<file path="src/rtl/reg_dump_streamer_if.sv">
// ---------------------------------------------------------------------------
// reg_dump_streamer_if
// Byte-wide valid/ready stream carrying the register dump.
//   tx_data  : current stream byte (source -> sink)
//   tx_valid : tx_data is valid (source -> sink)
//   tx_ready : sink accepts the byte this edge (sink -> source)
// A byte transfers on a rising edge where tx_valid && tx_ready.
// master = byte source (the streamer), slave = byte sink.
// ---------------------------------------------------------------------------
interface reg_dump_streamer_if;
  logic [7:0] tx_data;
  logic       tx_valid;
  logic       tx_ready;

  modport master (
    output tx_data,
    output tx_valid,
    input  tx_ready
  );

  modport slave (
    input  tx_data,
    input  tx_valid,
    output tx_ready
  );
endinterface

</file>
<file path="src/rtl/reg_dump_streamer.sv">
// ---------------------------------------------------------------------------
// reg_dump_streamer
// Walks the register file through its view port and streams every register
// in [first_addr .. last_addr] (wrapping past the top index) as a frame of
// one index byte followed by DATA_WIDTH/8 data bytes, LSB byte first.
// Read-only towards the register file.
//
// Ports:
//   CLK        : clock, rising edge
//   RST_N      : asynchronous active-low reset
//   start      : request a dump, only honoured while idle
//   first_addr : first register index, latched with start
//   last_addr  : last register index, latched with start
//   view_addr  : register index presented to the register file
//   view_data  : combinational read data for view_addr
//   tx         : byte stream source (tx_data / tx_valid / tx_ready)
//   busy       : dump in progress
//   done       : one-cycle pulse after the final byte transfers
// ---------------------------------------------------------------------------
module reg_dump_streamer #(
  parameter int ADDRESS_WIDTH = 5,
  parameter int DATA_WIDTH    = 32
) (
  input  logic                     CLK,
  input  logic                     RST_N,
  input  logic                     start,
  input  logic [ADDRESS_WIDTH-1:0] first_addr,
  input  logic [ADDRESS_WIDTH-1:0] last_addr,
  output logic [ADDRESS_WIDTH-1:0] view_addr,
  input  logic [DATA_WIDTH-1:0]    view_data,
  reg_dump_streamer_if.master      tx,
  output logic                     busy,
  output logic                     done
);

  localparam int NBYTES = DATA_WIDTH / 8;
  // Keep the byte counter at least one bit wide even for 8-bit registers.
  localparam int CNT_W = (NBYTES > 1) ? $clog2(NBYTES) : 1;
  localparam logic [CNT_W-1:0] LAST_BYTE = CNT_W'(NBYTES - 1);

  typedef enum logic [1:0] {
    IDLE,
    CAPTURE,
    SEND_IDX,
    SEND_DATA
  } state_t;

  state_t                   state;
  logic [DATA_WIDTH-1:0]    shift_q;
  logic [ADDRESS_WIDTH-1:0] cur;
  logic [ADDRESS_WIDTH-1:0] last_q;
  logic [CNT_W-1:0]         cnt;

  // Snapshot after the current byte leaves; its low byte is the next one out.
  logic [DATA_WIDTH-1:0]    shift_next;
  assign shift_next = shift_q >> 8;

  always_ff @(posedge CLK or negedge RST_N) begin
    if (!RST_N) begin
      state       <= IDLE;
      shift_q     <= '0;
      cur         <= '0;
      last_q      <= '0;
      cnt         <= '0;
      view_addr   <= '0;
      tx.tx_data  <= '0;
      tx.tx_valid <= 1'b0;
      busy        <= 1'b0;
      done        <= 1'b0;
    end else begin
      done <= 1'b0;
      case (state)
        IDLE: begin
          if (start) begin
            last_q    <= last_addr;
            cur       <= first_addr;
            view_addr <= first_addr;
            busy      <= 1'b1;
            state     <= CAPTURE;
          end
        end

        CAPTURE: begin
          // view_addr has been stable a full cycle; freeze this register now.
          shift_q     <= view_data;
          tx.tx_data  <= 8'(cur);
          tx.tx_valid <= 1'b1;
          state       <= SEND_IDX;
        end

        SEND_IDX: begin
          if (tx.tx_ready) begin
            tx.tx_data <= shift_q[7:0];
            cnt        <= '0;
            state      <= SEND_DATA;
          end
        end

        SEND_DATA: begin
          if (tx.tx_ready) begin
            shift_q <= shift_next;
            cnt     <= cnt + CNT_W'(1);
            if (cnt == LAST_BYTE) begin
              tx.tx_valid <= 1'b0;
              if (cur == last_q) begin
                busy  <= 1'b0;
                done  <= 1'b1;
                state <= IDLE;
              end else begin
                // Natural modulo wrap of the index gives the wrap-around walk.
                cur       <= cur + ADDRESS_WIDTH'(1);
                view_addr <= cur + ADDRESS_WIDTH'(1);
                state     <= CAPTURE;
              end
            end else begin
              tx.tx_data <= shift_next[7:0];
            end
          end
        end

        default: state <= IDLE;
      endcase
    end
  end

endmodule

</file>
<file path="src/flat_wrapper.sv">
// flat-port wrapper written by rule: the top's interface ports become plain ports
module reg_dump_streamer_flat 
#(
  parameter int ADDRESS_WIDTH = 5,
  parameter int DATA_WIDTH    = 32
)
  (CLK, RST_N, start, first_addr, last_addr, view_addr, view_data, busy, done, tx_tx_data, tx_tx_valid, tx_tx_ready);
  reg_dump_streamer_if tx_i ();
  input  logic CLK;
  input  logic RST_N;
  input  logic start;
  input  logic [ADDRESS_WIDTH-1:0] first_addr;
  input  logic [ADDRESS_WIDTH-1:0] last_addr;
  output logic [ADDRESS_WIDTH-1:0] view_addr;
  input  logic [DATA_WIDTH-1:0] view_data;
  output logic busy;
  output logic done;
  output wire logic [$bits(tx_i.tx_data)-1:0] tx_tx_data;
  output wire logic [$bits(tx_i.tx_valid)-1:0] tx_tx_valid;
  input wire logic [$bits(tx_i.tx_ready)-1:0] tx_tx_ready;
  assign tx_tx_data = tx_i.tx_data;
  assign tx_tx_valid = tx_i.tx_valid;
  assign tx_i.tx_ready = tx_tx_ready;
  reg_dump_streamer #(.ADDRESS_WIDTH(ADDRESS_WIDTH), .DATA_WIDTH(DATA_WIDTH)) u_core (.CLK(CLK), .RST_N(RST_N), .start(start), .first_addr(first_addr), .last_addr(last_addr), .view_addr(view_addr), .view_data(view_data), .tx(tx_i), .busy(busy), .done(done));
endmodule
</file>
<file path="config.mk">
export PLATFORM = ihp-sg13g2
export DESIGN_NAME = reg_dump_streamer_flat
export DESIGN_NICKNAME = d
export VERILOG_FILES = /design/src/rtl/reg_dump_streamer_if.sv /design/src/rtl/reg_dump_streamer.sv /design/src/flat_wrapper.sv
export SDC_FILE = /design/constraint.sdc
export NUM_CORES = 1
export LEC_CHECK = 0
export CORE_MARGIN = 17
export CORE_UTILIZATION = 35
export CTS_CLUSTER_DIAMETER = 150
export CTS_CLUSTER_SIZE = 6
export DETAILED_ROUTE_END_ITERATION = 12
export DONT_BUFFER_PORTS = 1
export GPL_TIMING_DRIVEN = 0
export SKIP_LAST_GASP = 1
export SLEW_MARGIN = 20
export SYNTH_ARGS = -nofsm -noshare
export SYNTH_HDL_FRONTEND = slang
export SYNTH_SLANG_ARGS = --single-unit
</file>
<file path="constraint.sdc">
create_clock -name CLK -period 2.48 [get_ports CLK]
set_input_delay 0.372 -clock CLK [delete_from_list [all_inputs] [get_ports CLK]]
set_output_delay 0.372 -clock CLK [all_outputs]
set_load 0.01 [all_outputs]
</file>
==> After elaboration in Yosys (flattened, before gate mapping) <==
Cells that the tools add are included.
{ "totals": {"in_bits": 46, "wordCells": 68, "output_inout_bits": 16, "register_bits": 57} }
{ "op_classes": {"eq_ne": 12, "reduce_logical": 13, "add_sub_neg": 2, "muxes": 32} }
{ "op_table": {"columns": ["op", "n"], "rows": [
  ["$pmux 32 s2", 1],
  ["$mux 32", 1],
  ["$mux 8", 3],
  ["$pmux 8 s3", 1],
  ["$mux 5", 4],
  ["$mux 2", 6],
  ["$mux 1", 11],
  ["$ne 2x2->1 const B", 5],
  ["$pmux 5 s2", 1],
  ["$reduce_and 5->1", 2],
  ["$pmux 2 s4", 1],
  ["$reduce_and 4->1", 2],
  ["$eq 2x2->1 const B", 3],
  ["$reduce_and 3->1", 2],
  ["$reduce_bool 2->1", 3],
  ["$add 5x1->5 const B", 1],
  ["$eq 5x5->1", 1],
  ["$ne 2x1->1 const B", 2],
  ["$pmux 1 s2", 2],
  ["$pmux 2 s2", 1],
  ["$reduce_and 2->1", 2],
  ["$reduce_bool 3->1", 1],
  ["$add 2x1->2 const B", 1],
  ["$eq 2x1->1 const B", 1],
  ["$logic_not 2->1", 1]
]} }

==> Logic depth before layout (Yosys ltp) <==
Gate-level depths: netlist of run 1.
{ "depth": {"word_depth": 5, "mapped_depth": 7, "mapped_depth_nobuf": 5} }

==> Least setup slack after synthesis of run 1 <==
Ideal clock, no wire load.
{ "synth_timing": {"path_kind": "input -> register", "from": "in tx_tx_ready", "to": "reg u_core.cur[4]", "n_path_buf": 1, "stages": 6, "setup_time_ns": 0.117, "arrival_ns": 0.954, "setup_slack_ns": 1.409, "required_ns": 2.363, "cell_sequence": "nand3_1 nand2b_1 a22oi_1 buf_2 nor2b_1 a21o_1"} }
{ "synth_between": {"elab_chain_cells": 2} }
{ "synth_rtl": {"columns": ["item", "line_no", "source"], "rows": [
  ["from (decl)", "flat_wrapper.sv:20", "input wire logic [$bits(tx_i.tx_ready)-1:0] tx_tx_ready;"],
  ["$ne 2x2->1 (no line)", null, null],
  ["$reduce_and 5->1 (no line)", null, null],
  ["to (signal assigned)", "reg_dump_streamer.sv:76", "cur <= first_addr;"],
  ["to (signal assigned)", "reg_dump_streamer.sv:111", "cur <= cur + ADDRESS_WIDTH'(1);"],
  ["to (decl)", "reg_dump_streamer.sv:50", "logic [ADDRESS_WIDTH-1:0] cur;"]
]} }
Every way passes these cells.
A chain may end at the register's enable or synchronous reset.

==> Final worst setup path of run 1 <==
{ "layout_timing": {"from": "reg u_core.state[0]", "to": "reg u_core.shift_q[22]"} }
{ "layout_between": {"elab_chain_cells": 3, "word_cells_on_any_way": 6, "cone_classes": "3 x eq/ne; 1 x mux; 2 x reduce/logical"} }
{ "layout_rtl": {"columns": ["item", "line_no", "source"], "rows": [
  ["from (decl)", "reg_dump_streamer.sv:48", "state_t state;"],
  ["from (signal assigned)", "reg_dump_streamer.sv:60", "state <= IDLE;"],
  ["from (signal assigned)", "reg_dump_streamer.sv:79", "state <= CAPTURE;"],
  ["from (signal assigned)", "reg_dump_streamer.sv:88", "state <= SEND_IDX;"],
  ["$eq 2x2->1 / $eq 2x1->1 (equally long branches)", "reg_dump_streamer.sv:72", "case (state)"],
  ["$ne 2x2->1 (no line) / $reduce_bool 2->1 (equally long branches)", null, null],
  ["$reduce_and 2->1 (no line)", null, null],
  ["to (signal assigned)", "reg_dump_streamer.sv:85", "shift_q <= view_data;"],
  ["to (signal assigned)", "reg_dump_streamer.sv:101", "shift_q <= shift_next;"],
  ["to (decl)", "reg_dump_streamer.sv:49", "logic [DATA_WIDTH-1:0] shift_q;"]
]} }
Parallel ways exist; a longest one is shown, timed or not.

==> results of run 1 <==
==> worst max-delay path, delay by kind of cell (launching register included) <==
family,cells,cell delay (ns)
AO/OA/AOI/OAI,1,0.10
buffers and inverters,8,1.31
flip-flops,1,0.20
==> cells in the mapped netlist (2+ instances only) <==
library cell / instances / area [sq um]
dfrbpq_1: 57 / 2790
o21ai_1: 42 / 381
inv_1: 40 / 218
a22oi_1: 36 / 391
nand3_1: 24 / 218
buf_1: 15 / 109
mux2_1: 14 / 254
nand2_1: 14 / 102
a21oi_1: 10 / 90.7
nand3b_1: 9 / 114
nor2_1: 9 / 65.3
buf_2: 6 / 54.4
nand2b_1: 4 / 36.3
nand4_1: 4 / 43.5
xor2_1: 4 / 58.1
a21o_1: 3 / 38.1
or2_1: 3 / 27.2
and2_1: 2 / 18.1
buf_8: 2 / 47.2
nor2_2: 2 / 21.8
==> cell families (layout without fill, tap and decap cells) <==
group | count (synthesis) | after routing | synth area share [%]
compound gates | 92 | 92 | 17.8
xor+xnor | 4 | 4 | 1.13
flops | 57 | 57 | 54.3
mux | 14 | 14 | 4.94
simple gates | 75 | 75 | 13.5
buf+inv | 63 | 107 | 8.33
==> metrics by stage <==
step,hold slack [ns],area (sq um)
6_report,0.146,5720
5_1_grt,0.132,5720
4_1_cts,0.138,5720
3_5_place_dp,0.295,5290
3_3_place_gp,0.281,5140
2_1_floorplan,0.267,5140
==> state kept, by name (all words and copies together), names as in the netlist <==
| name | cells |
|---|---|
| u_core.cur | 5 |
| u_core.state | 2 |
| u_core.last_q | 5 |
| u_core.tx.tx_valid | 1 |
| u_core.cnt | 2 |
| u_core.shift_q | 32 |
| u_core.tx.tx_data | 8 |
| u_core.done | 1 |
| u_core.busy | 1 |
==> worst paths after layout <==
check	startpoint	to	slack (ns)
worst min register to register	u_core.shift_q[2]	u_core.shift_q[2]	0.30
max in group asynchronous	RST_N	u_core.shift_q[21]	2.29
min in group CLK	view_data[28]	u_core.shift_q[28]	0.15
worst max-delay path	u_core.state[0]	u_core.shift_q[22]	0.74
worst max register to register	u_core.state[0]	u_core.shift_q[22]	0.74
worst min-delay path	RST_N	u_core.tx.tx_data[4]	0.15
==> where the power goes <==
part	switching, mW	internal, mW
Sequential	0.172	1.79
Clock	0.269	0.493
Combinational	0.525	0.428
Total	0.966	2.71
==> final cells by class <==
type / count / area share (%)
clock buffers: 17 / 6.85
plain buffers: 23 / 3.68
inverters: 40 / 3.81
clock inverters: 7 / 0.666
flip-flops and latches: 57 / 48.8
repair buffers: 20 / 2.54
multi-input cells: 185 / 33.6
==> metal layers <==
layer,GRT usage (%),vias to the layer above,routed length [microns]
Metal1,-,1188,-
Metal4,0,4,311
Metal2,16.9,1064,5700
Metal5,0,-,48
Metal3,10.2,56,4830
==> results.yml, run 1 <==
status:
  outcome: "finished, violations left"
  violations: "fanout limit"
sta:
  grt_setup_unrepaired: "false"
  setup_tns_ns: 0
  skew_ns: 0.00531
  timing.final.ws_setup_ns: 0.737
  period_share_pct: 70.3
  drv_slew: 0
  timing.final.hold_violations: 0
  worst_slew_pin_slew_ns: 0.230
  maxSlewHeadroom_pct: 90.8
  setup_violations: 0
  fmax_mhz: 574
  period_needed_ns: 1.74
  drv_fanout: 1
cells_and_area:
  regArea_sq_mm: 0.00279
  drive_above_1_share_pct: 8.31
  area_growth_pct: 11.2
  final_nets: 390
  layout.cells.non_filler: 349
  final_common_cell: "dfrbpq_1"
  insertedDiodeCount: 0
  final_cell_mix: "dfrbpq_1 (57), inv_1 (47), o21ai_1 (42)"
  multi_input_area_sq_mm: 0.00192
  fillers: 899
  final_util_pct: 40.5
worst_setup_path:
  worstRegToRegCells: 9
  critPathKind: "register to register"
  worstPathArrival_ns: 1.93
  crit_top_cell: "buf_1"
  crit_slowest_cell: "buf_1"
  critPathMaxFanout: 8
  cp.required_ns: 2.67
  cp_cell_sequence: "buf_8, buf_1, buf_2, buf_1, buf_2, buf_1, buf_1, buf_1, a22oi_1"
  end_kind: "register"
  cp_slowest_stage_delay_ns: 0.23
  cp-start-kind: "register"
synth:
  ys_ff_latch: 57
  syn-mean-instance-area_sq_um: 16.9
  syn-num-nets: 351
  ys.flop_type: "dfrbpq_1"
  ys_seq_area_share_pct: 54.3
  yosysWarnings: 1
  syn_inst: 305
  synthDistinctLibCells: 25
  syn-cell-area_sq_mm: 0.00514
die:
  chipWidth_microns: 155
  dieArea_sq_mm: 0.0241
  nWellTaps: 0
  start_util_pct: 36.4
  io_pins: 62
  core-area_sq_mm: 0.0141
  rows: 31
  die-height_microns: 155
drt:
  routed_wirelength_microns: 10900
  num_vias: 2312
  drc: 0
  viasPerCell: 6.62
  drt_first_pass_iters: 4
  avgRoutedWirePerCell_microns: 31.2
  drt_iter0_drc: 193
  ant_nets: 0
grt:
  grt_max_degree: 58
  first_global_vias: 2420
  antenna_found_initial: 0
  grt_overflow: 0
  grt_pass1_wl_microns: 17100
  grt_usage_pct: 6.57
clocking:
  cts.sinks: 57
  clkSlewWorstSetupHoldPaths_ns: 0.03
  hold_buffers: 0
  cts_buffers: 17
  clockBufferDepth: 2
  postCtsSetupRepairBufs: 0
  clk_latency_ns: 0.33
  ctsResizeCount: 0
  cts_tree: "built"
  clockRootBuffer: "buf_4"
  cts.htree.levels: 4
run:
  drv_cap: 0
place:
  dp.cells: 325
  hpwl_microns: 8220
  gp_congestion: 0.491
  io_buffer_count: 0
  pre_cts_ws_ns: 0.769
power:
  power.leakage_nw: 553
  p_per_area_mw_per_mm2: 643
  ir_drop_uv: 5690
  power_mw: 3.67
worst_hold_path:
  hold_path.class: "input pin to async pin"
Note: power is estimated with default switching activity, not from simulation.
==> run 2, diff against run 1 <==
--- a/config.mk
+++ b/config.mk
@@ -5,6 +5,7 @@
 export SDC_FILE = /design/constraint.sdc
 export NUM_CORES = 1
 export LEC_CHECK = 0
+export ABC_AREA = 1
 export CORE_MARGIN = 17
 export CORE_UTILIZATION = 35
 export CTS_CLUSTER_DIAMETER = 150
==> constraint.sdc (replaced) <==
create_clock -name CLK -period 1.43 [get_ports CLK]
set_input_delay 0.2145 -clock CLK [delete_from_list [all_inputs] [get_ports CLK]]
set_output_delay 0.2145 -clock CLK [all_outputs]
set_load 0.01 [all_outputs]
==> results.yml, run 2 <==
power:
  internal-power_mw: 4.71
  swShare_pct: 28.6
  power_frac_seq_pct: 52.4
  switchingPower_mw: 1.88
  p_per_area_mw_per_mm2: 1120
  power_mw: 6.59
  ir_drop_uv: 9630
  power.leakage_nw: 542
  p_comb_share_pct: 27.4
  clkPwrFrac_pct: 20.2
worst_hold_path:
  hold_path.class: "input pin to async pin"
die:
  nWellTaps: 0
  rows: 31
  die-height_microns: 155
  core-area_sq_mm: 0.0141
  io_pins: 62
  start_util_pct: 36.1
  dieArea_sq_mm: 0.0239
  chipWidth_microns: 155
worst_setup_path:
  r2r_slack_ns: 0.10
  cp_top_family: "buffers and inverters"
  critPathKind: "register to register"
  cp_slowest_stage_delay_ns: 0.20
  crit_slowest_cell: "dfrbpq_1"
  worstPathArrival_ns: 1.53
  cp-start-kind: "register"
  cp_num_buf_inv: 7
  end_kind: "register"
  cp.required_ns: 1.63
  crit_top_cell: "buf_2"
  critPathMaxFanout: 8
  cp_cell_sequence: "buf_8, nand2_2, inv_2, buf_2, buf_2, buf_4, buf_1, buf_2, nand2_1, a22oi_1"
synth:
  ys_seq_area_share_pct: 54.9
  syn-cell-area_sq_mm: 0.00508
  syn_inst: 323
  synth-xor-area-share_pct: 1.43
  ys_ff_latch: 57
  syn-mean-instance-area_sq_um: 15.7
  synth-simple-area-share_pct: 14.9
  yosysWarnings: 1
  ys.flop_type: "dfrbpq_1"
  synth.most_common_cell: "dfrbpq_1"
  syn-num-nets: 369
  synthDistinctLibCells: 23
  synth_mux_area_share_pct: 1.79
  yosysTopAreaCell: "dfrbpq_1"
  synthTopCellsByArea: "dfrbpq_1 (55%), o21ai_1 (7.9%), a21oi_1 (6.6%)"
  yosys-top-cells-count: "dfrbpq_1 (57), o21ai_1 (44), inv_1 (43)"
  yosysTopAreaCellShare_pct: 54.9
  synth_compound_area_share_pct: 18.7
  synth_comb_area_leader: "compound AO/OA/AOI/OAI gates"
cells_and_area:
  drive_above_1_share_pct: 9.76
  largest_reg_flops: 32
  reg_top3: "u_core.shift_q (32), u_core.tx.tx_data (8)"
  area_growth_pct: 16.2
  regMostFlops: "u_core.shift_q"
  final_cell_mix: "dfrbpq_1 (57), inv_1 (50), o21ai_1 (44)"
  final_nets: 420
  fin_area_sq_mm: 0.00591
  insertedDiodeCount: 0
  final_common_cell: "dfrbpq_1"
  layout.cells.non_filler: 379
clocking:
  clk_latency_ns: 0.33
  clockRootBuffer: "buf_4"
  postCtsSetupRepairBufs: 0
  cts_buffers: 17
  clkSlewWorstSetupHoldPaths_ns: 0.03
  cts.sinks: 57
  clockBufferDepth: 2
  cts.htree.levels: 4
  cts_tree: "built"
sta:
  drv_slew: 0
  fmax_mhz: 753
  timing.final.hold_violations: 10
  period_share_pct: 92.9
  grt_setup_unrepaired: "true"
  period_needed_ns: 1.33
  setup_tns_ns: 0
  worst_slew_pin_slew_ns: 0.317
  setup_violations: 0
  whs_ns: -0.00553
  skew_ns: 0.00238
  drv_fanout: 1
  maxSlewHeadroom_pct: 87.4
grt:
  grt_max_degree: 54
  grt_pass1_wl_microns: 16200
  grt_usage_pct: 6.26
  antenna_found_initial: 0
  first_global_vias: 2455
  grt_overflow: 0
drt:
  viasPerCell: 6.10
  wl_metal2_microns: 5500
  drt_iter0_drc: 113
  dr_wl_metal3_microns: 5000
  routed_wirelength_microns: 10800
  avgRoutedWirePerCell_microns: 28.4
  dr_wl_metal4_microns: 254
  num_vias: 2312
  drc: 0
  ant_nets: 0
  drt_first_pass_iters: 4
place:
  hpwl_microns: 8130
  gp_congestion: 0.525
  io_buffer_count: 0
  dpl_cell_area_sq_mm: 0.00520
  dp.cells: 339
status:
  outcome: "finished, violations left"
  violations: "hold timing, fanout limit"
run:
  drv_cap: 0
==> run 2: cell types whose count changed after synthesis, sizes merged, moves of 5 or more <==
cell	previous run	this run
inv	40	45
xnor2	0	5
a22oi	36	13
nor2	11	24
mux2	14	5
buf	23	18
nand3	24	18
nand3b	9	1
a21oi	10	37
nand2	14	42
==> run 2: cell type report <==
cell class	instances	area (sq um)
Fill cell	870	8150
Clock buffer	17	392
Clock inverter	7	38.1
Inverter	45	249
Multi-Input combinational cell	203	1870
Sequential cell	57	2790
Buffer	18	174
Timing Repair Buffer	32	390
==> run 2: final timing paths <==
kind,to,startpoint,cells after the start
worst max-delay path,u_core.shift_q[4],u_core.state[1],10
worst min-delay path,u_core.shift_q[24],RST_N,0
worst max register to register,u_core.shift_q[4],u_core.state[1],10
worst min register to register,u_core.done,u_core.cnt[0],2
max in group asynchronous,u_core.shift_q[29],RST_N,1
min in group CLK,u_core.shift_q[0],view_data[0],2
==> run 2: power groups by stage <==
| stage | logic, mW | registers [mW] | clock network (mW) |
|---|---|---|---|
| 6_report | 1.81 | 3.45 | 1.33 |
| 4_1_cts | 1.78 | 3.48 | 1.35 |
| 3_3_place_gp | 1.58 | 3.48 | 0 |
| 3_5_place_dp | 1.73 | 3.50 | 0 |
| 2_1_floorplan | 1.28 | 3.38 | 0 |
| 5_1_grt | 2.04 | 3.53 | 1.42 |
==> run 2: logic make-up after synthesis <==
logic type      Yosys count
compound gates           99
xor+xnor                  5
buf+inv                  63
flops                    57
mux                       5
simple gates             94
==> run 2: timing repair <==
item	in CTS	in global routing
pin swaps	0	1
resized for setup	4	3
hold buffers	11	5
setup endpoints to repair	10	19
endpoints found under the hold margin	15	6
==> run 2: worst reg2reg max path: stages (launching register included) <==
cell	delay, ns
dfrbpq_1	0.20
buf_8	0.08
nand2_2	0.08
inv_2	0.04
buf_2	0.13
buf_2	0.12
buf_4	0.13
buf_1	0.11
buf_2	0.14
nand2_1	0.07
a22oi_1	0.08
==> run 2: metal layers <==
layer	vias to the layer above	track usage [%]	part of all wire [%]
Metal5	-	0	0
Metal4	0	0	2.4
Metal3	45	10.4	46
Metal2	1031	15.1	51
Metal1	1236	-	-
==> run 2: metrics by stage <==
stage          utilization (%)  worst slack [ns]
6_report                  42.0             0.102
5_1_grt                   42.0          -0.00189
4_1_cts                   41.4            0.0689
3_5_place_dp              37.0            -0.155
3_3_place_gp              36.1             0.226
2_1_floorplan                -             0.420
